<file path="src/rtl/l2_icache_resp.sv">
// ---------------------------------------------------------------------------
// l2_icache_resp
//   L2-side responder for instruction-cache refill requests. A single block
//   request (irq + l2_addr) is looked up in an external direct-mapped L2
//   tag/data array. A hit returns the stored block with an l2_rdy pulse. A
//   miss fetches the block from memory, writes it into L2 and forwards it with
//   an mem_wr_ic_en pulse. Every transaction, including an unsupported WRITE
//   request, ends with a one-cycle complete pulse.
//
// Ports
//   clk, rst            clock, synchronous active-high reset
//   irq, l2_addr,       icache request, block address, 0=READ / 1=WRITE
//   l2_cache_rw
//   l2_busy             high in every state except IDLE
//   l2_rdy              hit block valid on data_wd_l2 (1-cycle pulse)
//   mem_wr_ic_en        miss-fill block valid on data_wd_l2 (1-cycle pulse)
//   data_wd_l2          registered block to the icache, held until next load
//   complete            transaction done (1-cycle pulse)
//   l2_index            L2 array index, taken from the accepted address
//   l2_tag_rd/l2_data_rd  {valid, tag} and block read from the L2 array
//   l2_rw, l2_tag_wd,   L2 array write strobe and fill tag/block
//   l2_data_wd
//   mem_req, mem_addr   memory read request (held until mem_rdy) and address
//   mem_rdy, mem_data   memory block return
//
// Configuration
//   L2_RESP_STAT_EN  adds saturating 32-bit hit_cnt / miss_cnt outputs.
// ---------------------------------------------------------------------------
module l2_icache_resp #(
  parameter int ADDR_W = 28,
  parameter int IDX_W  = 9,
  parameter int BLK_W  = 128,
  localparam int TAG_W = ADDR_W - IDX_W
) (
  input  logic              clk,
  input  logic              rst,
  input  logic              irq,
  input  logic [ADDR_W-1:0] l2_addr,
  input  logic              l2_cache_rw,
  output logic              l2_busy,
  output logic              l2_rdy,
  output logic              mem_wr_ic_en,
  output logic [BLK_W-1:0]  data_wd_l2,
  output logic              complete,
  output logic [IDX_W-1:0]  l2_index,
  input  logic [TAG_W:0]    l2_tag_rd,
  input  logic [BLK_W-1:0]  l2_data_rd,
  output logic              l2_rw,
  output logic [TAG_W:0]    l2_tag_wd,
  output logic [BLK_W-1:0]  l2_data_wd,
  output logic              mem_req,
  output logic [ADDR_W-1:0] mem_addr,
  input  logic              mem_rdy,
  input  logic [BLK_W-1:0]  mem_data
`ifdef L2_RESP_STAT_EN
  ,
  output logic [31:0]       hit_cnt,
  output logic [31:0]       miss_cnt
`endif
);

  typedef enum logic [2:0] {
    S_IDLE,
    S_L2_RD,
    S_HIT_SEND,
    S_MEM_REQ,
    S_MEM_FWD,
    S_DONE
  } state_t;

  state_t            state, next_state;
  logic [ADDR_W-1:0] req_addr;
  logic [TAG_W-1:0]  req_tag;
  logic              tag_hit;
  logic              accept;

  assign req_tag  = req_addr[ADDR_W-1:IDX_W];
  assign l2_index = req_addr[IDX_W-1:0];
  assign mem_addr = req_addr;

  // The array read launched by the index held in req_addr is compared while
  // in L2_RD; a cleared valid bit never hits, whatever the stored tag.
  assign tag_hit = l2_tag_rd[TAG_W] && (l2_tag_rd[TAG_W-1:0] == req_tag);
  assign accept  = (state == S_IDLE) && irq;

  // Fill write-back is only driven while the strobe is up so the array sees
  // quiet buses the rest of the time.
  assign l2_tag_wd  = l2_rw ? {1'b1, req_tag} : '0;
  assign l2_data_wd = l2_rw ? mem_data : '0;

  // NOTE: sequential state uses non-blocking assignments so every register
  // samples the pre-edge values, independent of statement order.
  always_ff @(posedge clk) begin
    if (rst) begin
      state      <= S_IDLE;
      req_addr   <= '0;
      data_wd_l2 <= '0;
    end else begin
      state <= next_state;
      if (accept) req_addr <= l2_addr;
      if (state == S_L2_RD && tag_hit)
        data_wd_l2 <= l2_data_rd;
      else if (state == S_MEM_REQ && mem_rdy)
        data_wd_l2 <= mem_data;
    end
  end

  // NOTE: every signal written here gets a default first, so no path through
  // the case statement can leave one unassigned and infer a latch.
  always_comb begin
    next_state   = state;
    l2_busy      = 1'b1;
    l2_rdy       = 1'b0;
    mem_wr_ic_en = 1'b0;
    complete     = 1'b0;
    mem_req      = 1'b0;
    l2_rw        = 1'b0;
    unique case (state)
      S_IDLE: begin
        l2_busy = 1'b0;
        // WRITE is unsupported: it skips the array and only completes.
        if (irq) next_state = l2_cache_rw ? S_DONE : S_L2_RD;
      end
      S_L2_RD:    next_state = tag_hit ? S_HIT_SEND : S_MEM_REQ;
      S_HIT_SEND: begin
        l2_rdy     = 1'b1;
        next_state = S_DONE;
      end
      S_MEM_REQ: begin
        mem_req = 1'b1;
        // Fill L2 in the same cycle the memory block arrives.
        if (mem_rdy) begin
          l2_rw      = 1'b1;
          next_state = S_MEM_FWD;
        end
      end
      S_MEM_FWD: begin
        mem_wr_ic_en = 1'b1;
        next_state   = S_DONE;
      end
      S_DONE: begin
        // irq is not looked at here; a held irq is taken in the next IDLE.
        complete   = 1'b1;
        next_state = S_IDLE;
      end
      default: next_state = S_IDLE;
    endcase
  end

`ifdef L2_RESP_STAT_EN
  always_ff @(posedge clk) begin
    if (rst) begin
      hit_cnt  <= '0;
      miss_cnt <= '0;
    end else if (state == S_L2_RD) begin
      if (tag_hit) begin
        if (hit_cnt != 32'hFFFF_FFFF) hit_cnt <= hit_cnt + 32'd1;
      end else begin
        if (miss_cnt != 32'hFFFF_FFFF) miss_cnt <= miss_cnt + 32'd1;
      end
    end
  end
`endif

endmodule

</file>
<file path="config.mk">
export PLATFORM = asap7
export DESIGN_NAME = l2_icache_resp
export DESIGN_NICKNAME = d
export VERILOG_FILES = /design/src/rtl/l2_icache_resp.sv
export SDC_FILE = /design/constraint.sdc
export NUM_CORES = 1
export LEC_CHECK = 0
export BUFFER_PORTS_ARGS = -buffer_cell BUFx2_ASAP7_75t_R
export CAP_MARGIN = 20
export CELL_PAD_IN_SITES_DETAIL_PLACEMENT = 0
export CELL_PAD_IN_SITES_GLOBAL_PLACEMENT = 1
export CORE_UTILIZATION = 25
export CORNER = TC
export CTS_BUF_LIST = BUFx4_ASAP7_75t_R
export CTS_CLUSTER_SIZE = 8
export DETAILED_ROUTE_END_ITERATION = 6
export PLACE_DENSITY = 0.73
export SETUP_SLACK_MARGIN = 15.0
export SLEW_MARGIN = 20
export SYNTH_ARGS = -nofsm -noshare
export SYNTH_HDL_FRONTEND = slang
export SYNTH_SLANG_ARGS = --single-unit
</file>
<file path="constraint.sdc">
# times in ps, capacitances in fF
create_clock -name clk -period 890 [get_ports clk]
set_clock_uncertainty 5 [all_clocks]
set_input_delay 178 -clock clk [delete_from_list [all_inputs] [get_ports clk]]
set_output_delay 178 -clock clk [all_outputs]
set_load 1 [all_outputs]
</file>
=== Word level (Yosys, flattened, before mapping) ===
Index checks and enable logic that the tools add are counted.

* Register bits after elaboration: 159

* Equal/unequal tests: 8
* Muxes and demuxes: 16
* Reduce and logical (&&, ||, !) cells: 8

{| class="wikitable"
|+ Operators with widths
! operator !! number
|-
| $mux W128 || 3
|-
| $mux W20 || 1
|-
| $eq A19 B19 Y1 || 1
|-
| $pmux W3 S4 || 1
|-
| $mux W3 || 3
|-
| $mux W1 || 8
|-
| $eq A3 B2 Y1 const B || 2
|-
| $eq A3 B3 Y1 const B || 2
|-
| $logic_and A1 B1 Y1 || 4
|-
| $ne A2 B2 Y1 const B || 2
|-
| $eq A3 B1 Y1 const B || 1
|-
| $logic_not A3 Y1 || 1
|-
| $reduce_and A2 Y1 || 1
|-
| $reduce_bool A2 Y1 || 1
|-
| $reduce_or A2 Y1 || 1
|}

=== Longest topological paths before layout ===
Gate-level depths: netlist of run 1.

* Depth in word-level cells: 4
* Gate-level depth with buffers: 8
* Mapped depth without buffers: 6

=== Worst setup path after synthesis of run 1 ===
Ideal clock, no wire load.

* Path kind: input -> output
* Start: in mem_rdy
* End: out l2_tag_wd[0]
* Arrival time: 339.1 ps
* Required time: 707.0 ps
* Setup slack: 367.9 ps
* Stages: 6
* Path through: AND4x1 BUFx3 BUFx3 BUFx4f BUFx2 AND2x2

* Cells in the longest elaborated chain, start to end: 3

{| class="wikitable"
|+ RTL lines
! item !! RTL line !! source
|-
| from (decl) || 53 || <nowiki>input logic mem_rdy,</nowiki>
|-
| $mux W1 || 132 || <nowiki>if (mem_rdy) begin</nowiki>
|-
| $mux W1 || 118 || <nowiki>unique case (state)</nowiki>
|-
| $mux W20 || 88 || <nowiki>assign l2_tag_wd = l2_rw ? {1'b1, req_tag} : '0;</nowiki>
|-
| to (decl) || 49 || <nowiki>output logic [TAG_W:0] l2_tag_wd,</nowiki>
|}

Every way passes these cells.

=== Worst setup path in the final report of run 1 ===
* Start: reg state[1]
* End: out l2_data_wd[75]

* Cells in the longest elaborated chain, start to end: 3

{| class="wikitable"
|+ RTL lines
! item !! RTL line !! source
|-
| from (decl) || 71 || <nowiki>state_t state, next_state;</nowiki>
|-
| from (signal assigned) || 99 || <nowiki>state <= next_state;</nowiki>
|-
| $eq A3 B2 Y1 || 118 ||
|-
| $mux W1 || 118 ||
|-
| $mux W128 || 89 || <nowiki>assign l2_data_wd = l2_rw ? mem_data : '0;</nowiki>
|-
| to (decl) || 50 || <nowiki>output logic [BLK_W-1:0] l2_data_wd,</nowiki>
|}

Every way passes these cells.

==> results of run 1 <==
layout make-up:
type                            count  area, um2
Timing Repair Buffer              656       49.8
Clock buffer                       18       1.84
Multi-Input combinational cell    766       80.8
Fill cell                        2894        409
Inverter                          291       12.8
Clock inverter                     13      0.933
Tap cell                          182       5.31
Sequential cell                   159       46.4
through the flow:
step | setup slack (ps) | instance area [um2]
after floorplan | 368 | 153
after global placement | 284 | 194
after detailed placement | 280 | 194
after CTS | 269 | 196
after global routing | 223 | 198
final | 242 | 198
report_power, final:
part           internal (mW)  leakage [nW]  switching, mW
combinational          0.148           164          0.151
sequential             0.266          35.1         0.0210
clock                 0.0415          3.12         0.0805
Yosys cell counts (all sizes together) (2+ instances only):
library cell / instances / area, um2
OR2: 129 / 11.3
AND2: 19 / 1.66
AOI22: 2 / 0.292
OR3: 3 / 0.262
OA22: 4 / 0.583
BUF: 122 / 12.8
NAND2: 264 / 23.2
OA211: 32 / 3.73
AO221: 128 / 18.7
INV: 291 / 12.7
OAI21: 129 / 15.0
AND3: 7 / 0.612
XOR2: 8 / 1.37
AO21: 31 / 2.71
AND4: 5 / 0.539
DFFHQN: 159 / 46.4
cells in the final DEF (no fill, tap or decap), types with 6 or more instances in the layout:
master / instances
AND2x2: 19
AND3x1: 7
AO21x1: 31
AO221x1: 128
BUFx2: 626
BUFx3: 20
BUFx4: 18
DFFHQNx1: 159
INVx1: 290
INVx2: 7
NAND2x1: 263
OA211x2: 32
OAI21x1: 129
OR2x2: 129
XOR2x1: 6
state kept, by name (all words and copies together) (netlist names):
name / cells
data_wd_l2: 128
mem_addr: 28
state: 3
logic make-up (layout without fill, tap and decap cells):
family,after synthesis,after routing,share of synthesized area
compound gates,330,330,0.272
xor+xnor,8,8,0.00897
simple gates,428,428,0.248
flops,159,159,0.304
buf+inv,413,978,0.167
worst min-delay path, stage by stage, from the launching register on:
cell and delay, ps:
DFFHQNx1 54, OR2x2 22, AO221x1 23, OAI21x1 8
metal layers:
layer,wire length [um],track usage
M6,0,0
M7,0,0
M2,1880,0.180
M4,802,0.0569
M3,2220,0.153
M5,347,0.0356
how the worst max path moves through the flow:
stage / from / end / slack (ps) / cells past startpoint
floorplan: mem_rdy / l2_tag_wd[0] / 368 / 6
global placement: mem_rdy / l2_data_wd[75] / 284 / 6
detailed placement: mem_rdy / l2_data_wd[74] / 280 / 6
CTS: state[1]$_SDFFE_PP0P_ / l2_data_wd[75] / 269 / 6
global route: state[1]$_SDFFE_PP0P_ / l2_data_wd[74] / 223 / 6
finish: state[1]$_SDFFE_PP0P_ / l2_data_wd[75] / 242 / 6
==> results.sh, run 1 <==
export IMPL_outcome="completed"
export IMPL_ys_seq_area_frac=0.304
export IMPL_num_antenna_cells=0
export IMPL_syn_area_per_cell_um2=0.114
export IMPL_area_growth_pct=29.5
export IMPL_cts_root_buf="BUFx4"
export IMPL_io_buffers=627
export IMPL_dieArea_um2=714
export IMPL_numCtsBuffers=17
export IMPL_rsz0062_at_grt="false"
export IMPL_hold_buffers=0
export IMPL_dp_hpwl_mm=4.05
export IMPL_slew_headroom=0.190
export IMPL_grt_pass1_wl_mm=7.57
export IMPL_path_buf_inv=4
export IMPL_hold_viol=0
export IMPL_syn_instance_count=1338
export IMPL_cts_buffer_depth=2
export IMPL_drive_gt1_frac=0.463
export IMPL_drv_slew=0
export IMPL_finalWirelength_mm=5.24
export IMPL_drtAntennaViolNets=0
export IMPL_globalRouteOverflowTotal=0
export IMPL_min_period_over_period=0.728
export IMPL_syn_nets=1647
export IMPL_dp_cells=2050
export IMPL_ys_warn_count=1
export IMPL_grt_max_degree=82
export IMPL_start_util=0.252
export IMPL_clock_sinks=159
export IMPL_r2r_start="state[1]$_SDFFE_PP0P_"
export IMPL_tritoncts="built"
export IMPL_r2r_end="data_wd_l2[74]$_SDFFE_PP0P_"
export IMPL_rows=91
export IMPL_viasPerCell=6.67
export IMPL_fp_dieW_um=26.7
export IMPL_core_area_um2=606
export IMPL_arrival_ps=465
export IMPL_final_setup_tns_ps=0
export IMPL_nets=2200
export IMPL_place_congestion=0.613
export IMPL_yosys_cell_types_count=28
export IMPL_min_path_type="flip-flop to flip-flop"
export IMPL_required_ps=707
export IMPL_hold_depth=3
export IMPL_synth_ff_type="DFFHQNx1"
export IMPL_maxCapViolCount=0
export IMPL_critPathLaunchType="flip-flop"
export IMPL_wire_per_inst_um=2.52
export IMPL_clk_latency_ps=83
export IMPL_drc_errors=0
export IMPL_hold_end="data_wd_l2[101]$_SDFFE_PP0P_"
export IMPL_dr_total_vias=13900
export IMPL_whs_ps=84.8
export IMPL_ir_drop_mv=0.855
export IMPL_crit_type="flip-flop to output port"
export IMPL_synth_seq_cells=159
export IMPL_ys_async_sr_fraction=0
export IMPL_power_mw=0.707
export IMPL_grt_use_total=0.0858
export IMPL_critPathTopFamily="buffers and inverters"
export IMPL_final_util=0.326
export IMPL_netlist_area_um2=153
export IMPL_ff2ff_path_depth=6
export IMPL_final_cells=2085
export IMPL_tightest_slew_ps=259
export IMPL_cts_resized_gates=0
export IMPL_rrSetupSlack_ps=474
export IMPL_path_cells="INVx1 > AND4x1 > BUFx10 > NAND2x1 > INVx1 > BUFx2"
export IMPL_p_leak_nw=202
export IMPL_io_pins=628
export IMPL_cts_htree_levels=4
export IMPL_period_minus_slack_ps=648
export IMPL_worst_setup_path_end_kind="output port"
export IMPL_post_cts_setup_buffer_count=0
export IMPL_path_common_cell="INVx1"
export IMPL_die_height_um=26.7
export IMPL_finalSetupViolations=0
export IMPL_crit_slowest_cell="AND4x1"
export IMPL_drt_iter0_drc=367
export IMPL_clk_pin_slew_worst_paths_ps=26
export IMPL_slowest_delay_ps=84
export IMPL_grt_pass1_vias=13400
export IMPL_worstHoldStart="data_wd_l2[101]$_SDFFE_PP0P_"
export IMPL_first_pass_iters=5
export IMPL_cellPowerDensity_mw_per_mm2=3570
export IMPL_critPathMaxFanout=81
export IMPL_max_freq_mhz=1540
Note: power is estimated with default switching activity, not from simulation.
==> run 2, diff against run 1 <==
Clock period 890 ps to 640 ps, I/O delays scaled along.
==> run 2 against run 1 <==
Global-route usage is 0.22 points higher. Largest power group unchanged. Register-to-register slack got worse by 240 ps. Hold slack worse by 33 ps. Largest cell class unchanged. Worst setup slack worse by 160 ps.
==> results.sh, run 2 (same netlist as run 1, synthesis figures left out) <==
export IMPL_cts_resized_gates=0
export IMPL_largest_reg_flops=128
export IMPL_p_leak_nw=204
export IMPL_globalRouteOverflowTotal=0
export IMPL_setup_slack_ps=86.6
export IMPL_critPathLaunchType="flip-flop"
export IMPL_drc_errors=0
export IMPL_max_freq_mhz=1810
export IMPL_layout_commonest_cell="BUFx2"
export IMPL_drt_iter0_drc=361
export IMPL_die_height_um=26.7
export IMPL_first_pass_iters=5
export IMPL_rows=91
export IMPL_critPathMaxFanout=57
export IMPL_worst_setup_path_end_kind="output port"
export IMPL_outcome="completed"
export IMPL_tightest_slew_ps=212
export IMPL_wire_per_inst_um=2.57
export IMPL_grt_pass1_vias=13600
export IMPL_dp_slack_ps=158
export IMPL_drtAntennaViolNets=0
export IMPL_clk_latency_ps=90
export IMPL_cts_root_buf="BUFx4"
export IMPL_final_cell_mix="BUFx2, INVx1, NAND2x1"
export IMPL_maxCapViolCount=0
export IMPL_final_setup_tns_ps=0
export IMPL_start_util=0.252
export IMPL_tritoncts="built"
export IMPL_place_congestion=0.589
export IMPL_drv_slew=0
export IMPL_hold_buffers=0
export IMPL_grt_max_degree=129
export IMPL_dieArea_um2=714
export IMPL_grt_pass1_wl_mm=7.75
export IMPL_area_growth_pct=29.9
export IMPL_regMostFlops="data_wd_l2"
export IMPL_required_ps=507
export IMPL_min_period_over_period=0.865
export IMPL_fp_dieW_um=26.7
export IMPL_grt_use_total=0.0881
export IMPL_clock_sinks=159
export IMPL_post_cts_setup_buffer_count=0
export IMPL_cts_htree_levels=4
export IMPL_core_area_um2=606
export IMPL_ir_drop_mv=1.15
export IMPL_dp_hpwl_mm=4.07
export IMPL_dr_total_vias=14100
export IMPL_min_path_type="input pin to flip-flop"
export IMPL_io_pins=628
export IMPL_io_buffers=627
export IMPL_cts_buffer_depth=2
export IMPL_finalSetupViolations=0
export IMPL_detailroute_wirelength_m4_um=838
export IMPL_drive_gt1_frac=0.464
export IMPL_m2Wirelength_mm=1.91
export IMPL_slew_headroom=0.337
export IMPL_num_antenna_cells=0
export IMPL_clk_pin_slew_worst_paths_ps=31
export IMPL_crit_type="flip-flop to output port"
export IMPL_hold_viol=0
export IMPL_viasPerCell=6.75
export IMPL_rsz0062_at_grt="false"
export IMPL_finalWirelength_mm=5.37
export IMPL_cellPowerDensity_mw_per_mm2=5020
export IMPL_m3_length_mm=2.27
export IMPL_arrival_ps=420
export IMPL_numCtsBuffers=17
export IMPL_nets=2202
export IMPL_period_minus_slack_ps=553
[run 2: changes by cell type in the layout (fill, tap and decap cells not counted), sizes merged]
| cell | before | now |
|---|---|---|
| BUF | 674 | 677 |
[run 2: final timing paths]
path | start | to | slack, ps | depth (start not counted)
max reg2reg | state[0]$_SDFFE_PP0P_ | data_wd_l2[68]$_SDFFE_PP0P_ | 235 | 8
min | l2_data_rd[111] | data_wd_l2[111]$_SDFFE_PP0P_ | 52 | 3
max | state[1]$_SDFFE_PP0P_ | l2_data_wd[55] | 87 | 7
min reg2reg | data_wd_l2[100]$_SDFFE_PP0P_ | data_wd_l2[100]$_SDFFE_PP0P_ | 85 | 3
[run 2: per-stage QoR]
step	instance area (um2)	hold slack (ps)	instances	utilization	power, mW
floorplan	153	78.4	1338	-	0.687
global placement	194	84.2	2053	0.320	0.826
detailed placement	194	83.7	2053	0.320	0.828
CTS	197	46.3	2085	0.325	1.00
global route	198	38.3	2088	0.327	1.03
finish	198	51.9	2088	0.327	0.996
[run 2: critical path: stages, from the launching register on]
cell and delay [ps]:
DFFHQNx1 74, INVx1 36, AND4x1 40, BUFx10 35, BUFx6f 41, NAND2x1 31
INVx1 15, BUFx2 21
[run 2: layout make-up]
type                            instances  area [um2]
Multi-Input combinational cell        766        80.8
Inverter                              291        12.8
Sequential cell                       159        46.4
Clock buffer                           19        1.94
Clock inverter                         13        1.11
Fill cell                            2951         408
Timing Repair Buffer                  658        50.1
Tap cell                              182        5.31
[run 2: routing by layer]
| layer | up-vias | global-route usage | share of wire |
|---|---|---|---|
| M7 | - | 0 | 0 |
| M5 | 2 | 0.0365 | 0.065 |
| M2 | 7286 | 0.185 | 0.36 |
| M3 | 1124 | 0.157 | 0.42 |
| M6 | 0 | 0 | 0 |
| M4 | 318 | 0.0578 | 0.16 |
| M1 | 5369 | - | - |
[run 2: where the power goes]
group / internal (mW) / switching (mW) / total [mW]
combinational: 0.204 / 0.212 / 0.416
clock: 0.0626 / 0.119 / 0.182
sequential: 0.369 / 0.0292 / 0.398
